### src/rtl/sevseg_reader.sv
// sevseg_reader: decodes a two-digit multiplexed active-low 7-segment bus back to hex nibbles.
// Latency: a value steady at the pins commits (upd pulse) STABLE_CYCLES+1 edges after it first appears.
// Backpressure: none; free-running sampler. Optional decimal point via `define SEVSEG_READER_DP_EN.
module sevseg_reader #(
   parameter int STABLE_CYCLES = 4
) (
   input  logic       clk,
   input  logic       reset,
   input  logic [6:0] seg_n,
   input  logic [1:0] an_n,
`ifdef SEVSEG_READER_DP_EN
   input  logic       dp_n,
   output logic       dp_lo,
   output logic       dp_hi,
`endif
   output logic [3:0] digit_lo,
   output logic [3:0] digit_hi,
   output logic       blank_lo,
   output logic       blank_hi,
   output logic       upd,
   output logic       bad,
   output logic       bad_sticky
);

   localparam logic [1:0] IDLE  = 2'd0;
   localparam logic [1:0] TRACK = 2'd1;
   localparam logic [1:0] HOLD  = 2'd2;

   localparam int CW = (STABLE_CYCLES < 2) ? 1 : $clog2(STABLE_CYCLES + 1);
   localparam logic [CW-1:0] CNT_MAX = CW'(STABLE_CYCLES);

`ifdef SEVSEG_READER_DP_EN
   localparam int SW = 10;
   localparam logic [SW-1:0] SAMP_RST = {1'b1, 2'b11, 7'h7F};
   logic [SW-1:0] din;
   assign din = {dp_n, an_n, seg_n};
`else
   localparam int SW = 9;
   localparam logic [SW-1:0] SAMP_RST = {2'b11, 7'h7F};
   logic [SW-1:0] din;
   assign din = {an_n, seg_n};
`endif

   logic [SW-1:0] samp;
   logic [CW-1:0] cnt;
   logic [1:0]    state;

   // Glyph lookup on active-high gfedcba; returns {legal, nibble}.
   function automatic logic [4:0] decode(input logic [6:0] lit);
      case (lit)
         7'h3F: decode = {1'b1, 4'h0};
         7'h06: decode = {1'b1, 4'h1};
         7'h5B: decode = {1'b1, 4'h2};
         7'h4F: decode = {1'b1, 4'h3};
         7'h66: decode = {1'b1, 4'h4};
         7'h6D: decode = {1'b1, 4'h5};
         7'h7D: decode = {1'b1, 4'h6};
         7'h07: decode = {1'b1, 4'h7};
         7'h7F: decode = {1'b1, 4'h8};
         7'h6F: decode = {1'b1, 4'h9};
         7'h77: decode = {1'b1, 4'hA};
         7'h7C: decode = {1'b1, 4'hB};
         7'h39: decode = {1'b1, 4'hC};
         7'h5E: decode = {1'b1, 4'hD};
         7'h79: decode = {1'b1, 4'hE};
         7'h71: decode = {1'b1, 4'hF};
         default: decode = {1'b0, 4'h0};
      endcase
   endfunction

   logic       din_an_ok;
   logic       samp_lo;
   logic [6:0] samp_seg;
   logic       samp_blank;
   logic [4:0] samp_dec;

   // Exactly one anode low selects a digit; 2'b00/2'b11 mean nothing to track.
   assign din_an_ok  = din[8] ^ din[7];
   assign samp_lo    = (samp[8:7] == 2'b10);
   assign samp_seg   = samp[6:0];
   assign samp_blank = (samp_seg == 7'h7F);
   assign samp_dec   = decode(~samp_seg);

   // Sampler, stability counter, tracking FSM and committed digit registers.
   always_ff @(posedge clk) begin
      if (reset) begin
         samp       <= SAMP_RST;
         cnt        <= '0;
         state      <= IDLE;
         digit_lo   <= 4'h0;
         digit_hi   <= 4'h0;
         blank_lo   <= 1'b1;
         blank_hi   <= 1'b1;
         upd        <= 1'b0;
         bad        <= 1'b0;
         bad_sticky <= 1'b0;
`ifdef SEVSEG_READER_DP_EN
         dp_lo      <= 1'b0;
         dp_hi      <= 1'b0;
`endif
      end else begin
         upd  <= 1'b0;
         bad  <= 1'b0;
         samp <= din;
         if (din != samp) begin
            // Any change (segments, anode or dp) restarts the stability window.
            cnt   <= din_an_ok ? CW'(1) : '0;
            state <= din_an_ok ? TRACK : IDLE;
         end else begin
            case (state)
               TRACK: begin
                  if (cnt == CNT_MAX) begin
                     state <= HOLD;
                     upd   <= 1'b1;
                     if (samp_blank) begin
                        if (samp_lo) blank_lo <= 1'b1;
                        else         blank_hi <= 1'b1;
                     end else if (samp_dec[4]) begin
                        if (samp_lo) begin
                           digit_lo <= samp_dec[3:0];
                           blank_lo <= 1'b0;
                        end else begin
                           digit_hi <= samp_dec[3:0];
                           blank_hi <= 1'b0;
                        end
                     end else begin
                        bad        <= 1'b1;
                        bad_sticky <= 1'b1;
                     end
`ifdef SEVSEG_READER_DP_EN
                     if (samp_lo) dp_lo <= ~samp[9];
                     else         dp_hi <= ~samp[9];
`endif
                  end else begin
                     cnt <= cnt + 1'b1;
                  end
               end
               HOLD:    cnt <= cnt;
               default: cnt <= '0;
            endcase
         end
      end
   end

endmodule
### config.mk
export PLATFORM = asap7
export DESIGN_NAME = sevseg_reader
export DESIGN_NICKNAME = d
export VERILOG_FILES = /design/src/rtl/sevseg_reader.sv
export SDC_FILE = /design/constraint.sdc
export NUM_CORES = 1
export LEC_CHECK = 0
export ABC_AREA = 1
export BUFFER_PORTS_ARGS = -buffer_cell BUFx2_ASAP7_75t_R
export CORE_MARGIN = 0.5
export CORE_UTILIZATION = 59
export CORNER = BC
export DETAILED_ROUTE_END_ITERATION = 8
export PLACE_DENSITY = 0.81
export SYNTH_ARGS = -nofsm -noshare
export SYNTH_HDL_FRONTEND = slang
export SYNTH_SLANG_ARGS = --single-unit
### constraint.sdc
# times in ps, capacitances in fF
create_clock -name clk -period 254 [get_ports clk]
set_input_delay 50.8 -clock clk [delete_from_list [all_inputs] [get_ports clk]]
set_output_delay 50.8 -clock clk [all_outputs]
set_load 3 [all_outputs]
==> results of run 1 <==
power breakdown:
group	total [mW]	leakage, nW	internal [mW]	switching [mW]
combinational	0.0602	16.5	0.0262	0.0339
clock	0.0936	0.359	0.0432	0.0504
sequential	0.171	4.13	0.162	0.00920
total	0.325	21.0	0.231	0.0935
critical path, cell delays in order (launching register included):
cell and delay, ps:
DFFHQNx1 66, NAND2x2 26, NOR2x1 19, NAND2x1 15
NAND2x1 9, NOR2x1 12, NAND2x2 10, OAI21x1 22
NOR2x2 21, AND2x2 23, NOR2x2 7
metrics by stage:
step / total power [mW] / cells
detailed placement: 0.2377 / 327
finish: 0.3250 / 331
CTS: 0.3267 / 331
floorplan: 0.2317 / 256
global route: 0.3331 / 331
global placement: 0.2372 / 327
cells in the mapped netlist, types with 3 or more instances:
cell,number
AND3x1,9
OR4x1,3
AND2x2,15
XOR2x2,7
INVx2,4
OAI21x1,15
AOI22x1,4
NOR3x1,8
DFFHQNx1,27
NAND2x1,37
OR2x2,5
BUFx6f,6
INVx1,43
NOR2x2,10
AOI21x1,10
AO21x1,5
NOR2x1,25
NAND3x1,5
NAND2x2,6
per-layer routing:
metal	track usage (%)	share of wire, %	up-vias
M7	0	0	-
M4	1.616	4.0	13
M5	2.017	1.6	0
M6	0	0	0
M3	20.31	55	60
M1	-	-	824
M2	18.96	39	965
registers in the layout, summed over array words and instances (netlist names):
signal / count
digit_lo: 4
blank_hi: 1
bad_sticky: 1
state: 2
upd: 1
digit_hi: 4
blank_lo: 1
bad: 1
samp: 9
cnt: 3
cell families (layout without fill, tap and decap cells):
kind of cell,Yosys count,in the layout
buffers and inverters,58,81
DFF,27,27
AOI/OAI and AO/OA,35,35
xor gates and xnor gates,11,11
and+or+nand+nor,125,125
worst paths after layout:
| path | from | to | depth (start not counted) |
|---|---|---|---|
| hold reg to reg | blank_hi$_SDFFE_PP1P_ | blank_hi$_SDFFE_PP1P_ | 3 |
| setup / recovery | samp[3]$_SDFF_PP1_ | digit_lo[2]$_SDFFE_PP0P_ | 10 |
| hold / removal | reset | cnt[0]$_SDFFE_PP0P_ | 2 |
| setup reg to reg | samp[3]$_SDFF_PP1_ | digit_lo[2]$_SDFFE_PP0P_ | 10 |
area by class of cell:
class	count	area [sq um]	area share, %
clock buffer	4	0.4520	1.367
inverter	49	2.274	6.881
multi-input combinational	171	18.82	56.95
sequential	27	7.873	23.82
tap	52	1.516	4.588
timing repair buffer	28	2.114	6.396
==> metrics.yaml, run 1 <==
sta:
  rsz0062_at_grt: "no"
  setup_slack_ps: 12.70
  max_freq_mhz: 4144
  min_period_over_period_pct: 95.00
  finalSetupTns_ps: 0
  slew_violations: 0
  clock_skew_ps: 2.932
  setup_violations: 0
  hold_viol: 0
  max_slew_margin_pct: 75.97
  tightest_slew_ps: 76.89
  period_minus_slack_ps: 241.3
  whs_ps: 25.73
route:
  wl_m3_um: 236
  wire_per_inst_um: 1.299
  wl_m4_um: 17
  vias: 1862
  route.layer.m2.wl_um: 168
  first_pass_iters: 2
  via_per_inst: 5.625
  drtIter0Drc: 22
  drc: 0
  drt-total-wl_um: 430
  ant_nets: 0
yosys:
  synth_seq_cells: 27
  synth_comb_area_leader: "simple AND/OR/NAND/NOR gates"
  syn-num-nets: 267
  async_reset_ff_share_pct: 0
  yosys.area_share.simple_pct: 42.81
  synthCells: 256
  yosys_warnings: 1
  ys_top_cells_by_area: "DFFHQNx1, NAND2x1, NOR2x1"
  synth.distinct_cells: 27
  synth_xor_area_share_pct: 5.956
  synth_top_cell_by_area: "DFFHQNx1"
  syn-cell-area_sq_um: 30.11
  synth_fa_ha_area_share_pct: 0
  yosysSeqAreaShare_pct: 26.15
  postSynthAreaPerCell_sq_um: 0.1176
  synth_top_area_share_pct: 26.15
  synth_ff_type: "DFFHQNx1"
  synth_compound_area_share_pct: 13.75
final_layout:
  drive_above_1_share_pct: 29.75
  area_growth_pct: 9.781
  final_cell_mix: "INVx1, NAND2x1, DFFHQNx1"
  layout_commonest_cell: "INVx1"
  postLayoutCoreUtil_pct: 66.56
  fin_area_sq_um: 33.05
  fillCellCount: 293
  diodes: 0
  nets: 291
worst_setup_path:
  cp_data_required_time_ps: 284
  crit_path_start_kind: "register"
  critical_path.endpoint_type: "register"
  r2r_slack_ps: 13
  cp_max_fo: 7
  crit_arrival_ps: 272
  critPathKind: "reg -> reg"
power:
  power_density_nw_per_um2: 9832
  ir_worst_vdd_uv: 3381
  p_leak_nw: 20.98
place:
  place_area_sq_um: 32.60
  dp_hpwl_um: 372.1
  globalplace.congestion: 0.5019
  pre_cts_ws_ps: 14.39
  port_buffers: 23
die:
  die_w_um: 8.143
  ios: 24
  row_count: 26
  coreArea_sq_um: 49.66
  start_util_pct: 60.63
  dieArea_sq_um: 66.31
  die_h_um: 8.143
global_route:
  track_usage_pct: 8.971
  grt_start_max_net_pins: 16
  grt_pass1_wl_um: 775
  grt_pass1_vias: 1886
  grt_remaining_overflow: 0
clocking:
  cts_tree: "built"
  root_buffer: "BUFx2"
  clk_path_buf_depth: 2
  insertion_delay_ps: 38
  clk_pin_slew_ps: 35
  numClockSinks: 27
  htree_levels: 1
  ctsHoldBuffers: 0
  tritoncts.num_buffers: 3
  postCtsSetupRepairBufs: 0
  cts_resized: 0
outcome:
  status: "finished clean"
job:
  cap_violations: 0
hold_path:
  min_path_type: "in -> reg"
(Power assumes the default switching activity.)
==> run 2, diff against run 1 <==
--- a/config.mk
+++ b/config.mk
@@ -7,6 +7,7 @@
 export LEC_CHECK = 0
 export ABC_AREA = 1
 export BUFFER_PORTS_ARGS = -buffer_cell BUFx2_ASAP7_75t_R
+export CORE_ASPECT_RATIO = 1.1
 export CORE_MARGIN = 0.5
 export CORE_UTILIZATION = 59
 export CORNER = BC
==> metrics.yaml, run 2 (synthesis results as in run 1) <==
outcome:
  status: "finished clean"
final_layout:
  fillCellCount: 291
  drive_above_1_share_pct: 29.75
  top_register: "samp"
  seqCellArea_sq_um: 7.873
  multi_input_area_sq_um: 18.82
  diodes: 0
  area_growth_pct: 9.587
  largest_reg_flops: 9
  reg_top3: "samp (9), digit_hi (4), digit_lo (4)"
  postLayoutCoreUtil_pct: 67.05
  layout_commonest_cell: "INVx1"
  nets: 291
  final_cell_mix: "INVx1, NAND2x1, DFFHQNx1"
route:
  drt-total-wl_um: 431
  via_per_inst: 5.730
  drc: 0
  wire_per_inst_um: 1.294
  first_pass_iters: 2
  ant_nets: 0
  vias: 1908
  drtIter0Drc: 20
sta:
  period_minus_slack_ps: 242.5
  min_period_over_period_pct: 95.46
  finalSetupTns_ps: 0
  rsz0062_at_grt: "no"
  slew_violations: 0
  clock_skew_ps: 4.584
  max_freq_mhz: 4124
  tightest_slew_ps: 75.87
  max_slew_margin_pct: 76.29
  hold_viol: 0
  setup_violations: 0
global_route:
  grt_pass1_wl_um: 755
  grt_pass1_vias: 1856
  track_usage_pct: 9.173
  grt_start_max_net_pins: 18
  grt_remaining_overflow: 0
worst_setup_path:
  crit_path_start_kind: "register"
  r2r_cells: 10
  cp_max_fo: 7
  r2r_start: "samp[0]$_SDFF_PP1_"
  crit_arrival_ps: 274
  r2r_slack_ps: 12
  critical_path.endpoint_type: "register"
  cp_data_required_time_ps: 285
  critPathKind: "reg -> reg"
  critPathLaunch: "samp[0]$_SDFF_PP1_"
  r2r_end: "digit_hi[3]$_SDFFE_PP0P_"
hold_path:
  min_path_type: "in -> reg"
  whs_path_depth: 2
  hold_path.startpoint: "seg_n[2]"
  hold_end: "samp[2]$_SDFF_PP1_"
clocking:
  insertion_delay_ps: 41
  ctsHoldBuffers: 0
  root_buffer: "BUFx2"
  cts_tree: "built"
  clk_pin_slew_ps: 38
  tritoncts.num_buffers: 3
  cts_resized: 0
  clk_path_buf_depth: 2
  postCtsSetupRepairBufs: 0
  htree_levels: 1
  numClockSinks: 27
die:
  start_util_pct: 61.19
  ios: 24
  die_h_um: 8.492
  die_w_um: 7.811
  dieArea_sq_um: 66.33
  row_count: 27
  coreArea_sq_um: 49.21
power:
  ir_worst_vdd_uv: 2768
  p_leak_nw: 20.84
  power_density_nw_per_um2: 9334
place:
  dp_hpwl_um: 378.3
  port_buffers: 23
  globalplace.congestion: 0.5178
job:
  cap_violations: 0
-- run 2: area by class of cell --
type / count / share of cell area [%]
tap: 54 / 4.772
sequential: 27 / 23.86
timing repair buffer: 28 / 6.407
clock inverter: 1 / 0.3535
multi-input combinational: 171 / 57.05
inverter: 49 / 6.894
clock buffer: 3 / 0.6628
-- run 2: worst max-delay path by stage --
stage,slack [ps],depth (start not counted),end
after floorplan,36,12,digit_hi[3]$_SDFFE_PP0P_
after global placement,18,10,digit_lo[3]$_SDFFE_PP0P_
after detailed placement,14,10,digit_hi[3]$_SDFFE_PP0P_
after CTS,13,10,digit_hi[3]$_SDFFE_PP0P_
after global routing,1,10,digit_hi[3]$_SDFFE_PP0P_
final,12,10,digit_hi[3]$_SDFFE_PP0P_
-- run 2: per-layer routing --
metal | wire (um) | global-route usage [%] | up-vias
M5 | 10 | 2.514 | 0
M2 | 162 | 19.14 | 1018
M3 | 239 | 20.73 | 49
M6 | 0 | 0 | 0
M1 | - | - | 826
M7 | 0 | 0 | -
M4 | 19 | 1.557 | 15
-- run 2: worst max-delay path, stage by stage (launching register included) --
cell      delay, ps
DFFHQNx1         68
NAND2x2          28
NOR2x2           18
NAND2x2          14
NAND2x1           8
NOR2x1           11
NAND2x1          11
OAI21x1          22
NOR2x2           21
AND2x2           23
NOR2x2            7
-- run 2: report_power, final --
| part | internal, mW | switching (mW) |
|---|---|---|
| sequential | 0.162 | 0.00805 |
| clock | 0.0206 | 0.0559 |
| combinational | 0.0261 | 0.0351 |
-- run 2: per-stage QoR --
step / area (sq um) / power [mW] / cells / setup WS [ps] / hold WS (ps)
floorplan: 30.11 / 0.2317 / 256 / 35.67 / 48.31
global placement: 32.66 / 0.2371 / 329 / 17.79 / 45.16
detailed placement: 32.66 / 0.2374 / 329 / 14.43 / 45.16
CTS: 32.99 / 0.3107 / 333 / 12.72 / 23.34
global route: 32.99 / 0.3157 / 333 / 1.059 / 23.06
finish: 32.99 / 0.3080 / 333 / 11.53 / 23.88
==> run 3, diff against run 2 <==
--- a/config.mk
+++ b/config.mk
@@ -8,7 +8,6 @@
 export ABC_AREA = 1
 export BUFFER_PORTS_ARGS = -buffer_cell BUFx2_ASAP7_75t_R
 export CORE_ASPECT_RATIO = 1.1
-export CORE_MARGIN = 0.5
 export CORE_UTILIZATION = 59
 export CORNER = BC
 export DETAILED_ROUTE_END_ITERATION = 8
==> constraint.sdc (replaced) <==
# times in ps, capacitances in fF
create_clock -name clk -period 254 [get_ports clk]
set_input_delay 25.4 -clock clk [delete_from_list [all_inputs] [get_ports clk]]
set_output_delay 25.4 -clock clk [all_outputs]
set_load 3 [all_outputs]
==> metrics.yaml, run 3 (synthesis results as in run 1) <==
final_layout:
  layout_commonest_cell: "INVx1"
  top_register: "samp"
  largest_reg_flops: 9
  diodes: 0
  nets: 296
  stdcell_count: 338
  final_cell_mix: "INVx1, NAND2x1, BUFx2"
  area_growth_pct: 10.80
  fillCellCount: 280
  reg_top3: "samp (9), digit_hi (4), digit_lo (4)"
  drive_above_1_share_pct: 30.99
worst_setup_path:
  cp_top_family: "simple AND/OR/NAND/NOR gates"
  critPathKind: "reg -> reg"
  cp.depth: 10
  cp_slowest_cell: "DFFHQNx1"
  critical_path_buf_inv_count: 0
  cp_slowest_stage_delay_ps: 67
  crit_arrival_ps: 274
  crit_path_cell_trace: "NAND2x2, NOR2x1, NAND2x1, NAND2x1, NOR2x1, NAND2x2, OAI21x1, NOR2x2, AND2x2, NOR2x2"
  cp_data_required_time_ps: 285
  critical_path.endpoint_type: "register"
  r2r_end: "digit_hi[1]$_SDFFE_PP0P_"
  crit_path_start_kind: "register"
  cp_max_fo: 7
  r2r_slack_ps: 11
  r2r_start: "samp[3]$_SDFF_PP1_"
  r2r_cells: 10
route:
  drt-total-wl_um: 444
  wl_m4_um: 22
  wl_m3_um: 234
  vias: 1894
  drtIter0Drc: 6
  first_pass_iters: 2
  drc: 0
  ant_nets: 0
  route.layer.m2.wl_um: 174
  wire_per_inst_um: 1.314
  via_per_inst: 5.604
clocking:
  htree_levels: 1
  cts_resized: 0
  clk_pin_slew_ps: 41
  postCtsSetupRepairBufs: 0
  root_buffer: "BUFx2"
  numClockSinks: 27
  cts_tree: "built"
  tritoncts.num_buffers: 3
  insertion_delay_ps: 42
  ctsHoldBuffers: 5
  clk_path_buf_depth: 2
hold_path:
  min_path_type: "in -> reg"
  whs_path_depth: 3
  hold_end: "samp[8]$_SDFF_PP1_"
  hold_path.startpoint: "an_n[1]"
job:
  cap_violations: 0
sta:
  clock_skew_ps: 5.639
  hold_viol: 0
  rsz0062_at_grt: "no"
  max_slew_margin_pct: 71.41
  tightest_slew_ps: 91.48
  finalSetupTns_ps: 0
  setup_violations: 0
  min_period_over_period_pct: 95.69
  max_freq_mhz: 4114
  slew_violations: 0
  period_minus_slack_ps: 243.1
global_route:
  grt-busiest-layer: "M3"
  grt_remaining_overflow: 0
  gr-usage-m4_pct: 1.824
  grt_pass1_vias: 1853
  grt_use_m2_pct: 14.51
  use_m3_pct: 15.64
  grt_pass1_wl_um: 766
  grt_start_max_net_pins: 18
  track_usage_pct: 7.120
die:
  row_count: 27
  ios: 24
  start_util_pct: 61.19
  coreArea_sq_um: 49.21
  die_h_um: 9.492
  die_w_um: 8.811
  dieArea_sq_um: 83.63
power:
  switchingPower_uw: 99.90
  clkPwrFrac_pct: 24.8
  power_frac_seq_pct: 54.9
  netSwitchingFraction_pct: 32.22
  power_frac_comb_pct: 20.2
  ir_worst_vdd_uv: 2715
  p_int_uw: 210.2
  p_leak_nw: 21.06
  power_density_nw_per_um2: 9296
place:
  port_buffers: 23
  dp_hpwl_um: 384.2
  globalplace.congestion: 0.4985
  numPlacedInstances: 329
outcome:
  status: "finished clean"
==> run 3: cell count changes in the layout (fill, tap and decap cells not counted) <==
cell / delta
BUFx2: +5
==> run 3: worst register-to-register path, delay by kind of cell, from the launching register on <==
| family | cells | stage delay [ps] |
|---|---|---|
| AND/OR/NAND/NOR | 9 | 144 |
| flip-flops | 1 | 67 |
| AO/OA/AOI/OAI | 1 | 22 |
==> run 3: worst max path at each step <==
| stage | from | to | slack, ps |
|---|---|---|---|
| final | samp[3]$_SDFF_PP1_ | digit_hi[1]$_SDFFE_PP0P_ | 11 |
| after CTS | samp[0]$_SDFF_PP1_ | digit_hi[3]$_SDFFE_PP0P_ | 12 |
| after detailed placement | samp[3]$_SDFF_PP1_ | digit_hi[2]$_SDFFE_PP0P_ | 15 |
| after global routing | samp[3]$_SDFF_PP1_ | digit_hi[1]$_SDFFE_PP0P_ | 2 |
| after floorplan | samp[1]$_SDFF_PP1_ | digit_hi[3]$_SDFFE_PP0P_ | 36 |
| after global placement | samp[3]$_SDFF_PP1_ | digit_hi[2]$_SDFFE_PP0P_ | 17 |
==> run 3: power groups by stage <==
stage / Clock (mW) / Combinational, mW / Sequential [mW]
global route: 0.0824 / 0.0654 / 0.171
global placement: 0 / 0.0609 / 0.176
floorplan: 0 / 0.0608 / 0.171
CTS: 0.0790 / 0.0629 / 0.170
detailed placement: 0 / 0.0611 / 0.176
finish: 0.0770 / 0.0627 / 0.170
==> run 3: cell type report <==
type	count	area, sq um	area share (%)
Clock buffer	3	0.2187	0.6556
Clock inverter	1	0.1166	0.3497
Inverter	49	2.274	6.818
Multi-Input combinational cell	171	18.82	56.42
Sequential cell	27	7.873	23.60
Tap cell	54	1.575	4.720
Timing Repair Buffer	33	2.479	7.430
==> run 3: stage by stage <==
stage	total power, mW	setup slack [ps]	instance area (sq um)	utilization, %	hold WS (ps)
after floorplan	0.2317	35.67	30.11	-	28.71
after global placement	0.2370	17.43	32.66	66.37	44.58
after detailed placement	0.2374	15.26	32.66	66.37	44.67
after CTS	0.3123	12.00	33.36	67.79	0.9503
after global routing	0.3188	2.246	33.36	67.79	0.7073
final	0.3101	10.94	33.36	67.79	1.101
==> run 3: per-layer routing <==
| layer | up-vias | share of wire [%] |
|---|---|---|
| M7 | - | 0 |
| M6 | 0 | 0 |
| M5 | 0 | 2.7 |
| M4 | 16 | 5.0 |
| M3 | 51 | 53 |
| M2 | 992 | 39 |
| M1 | 835 | - |
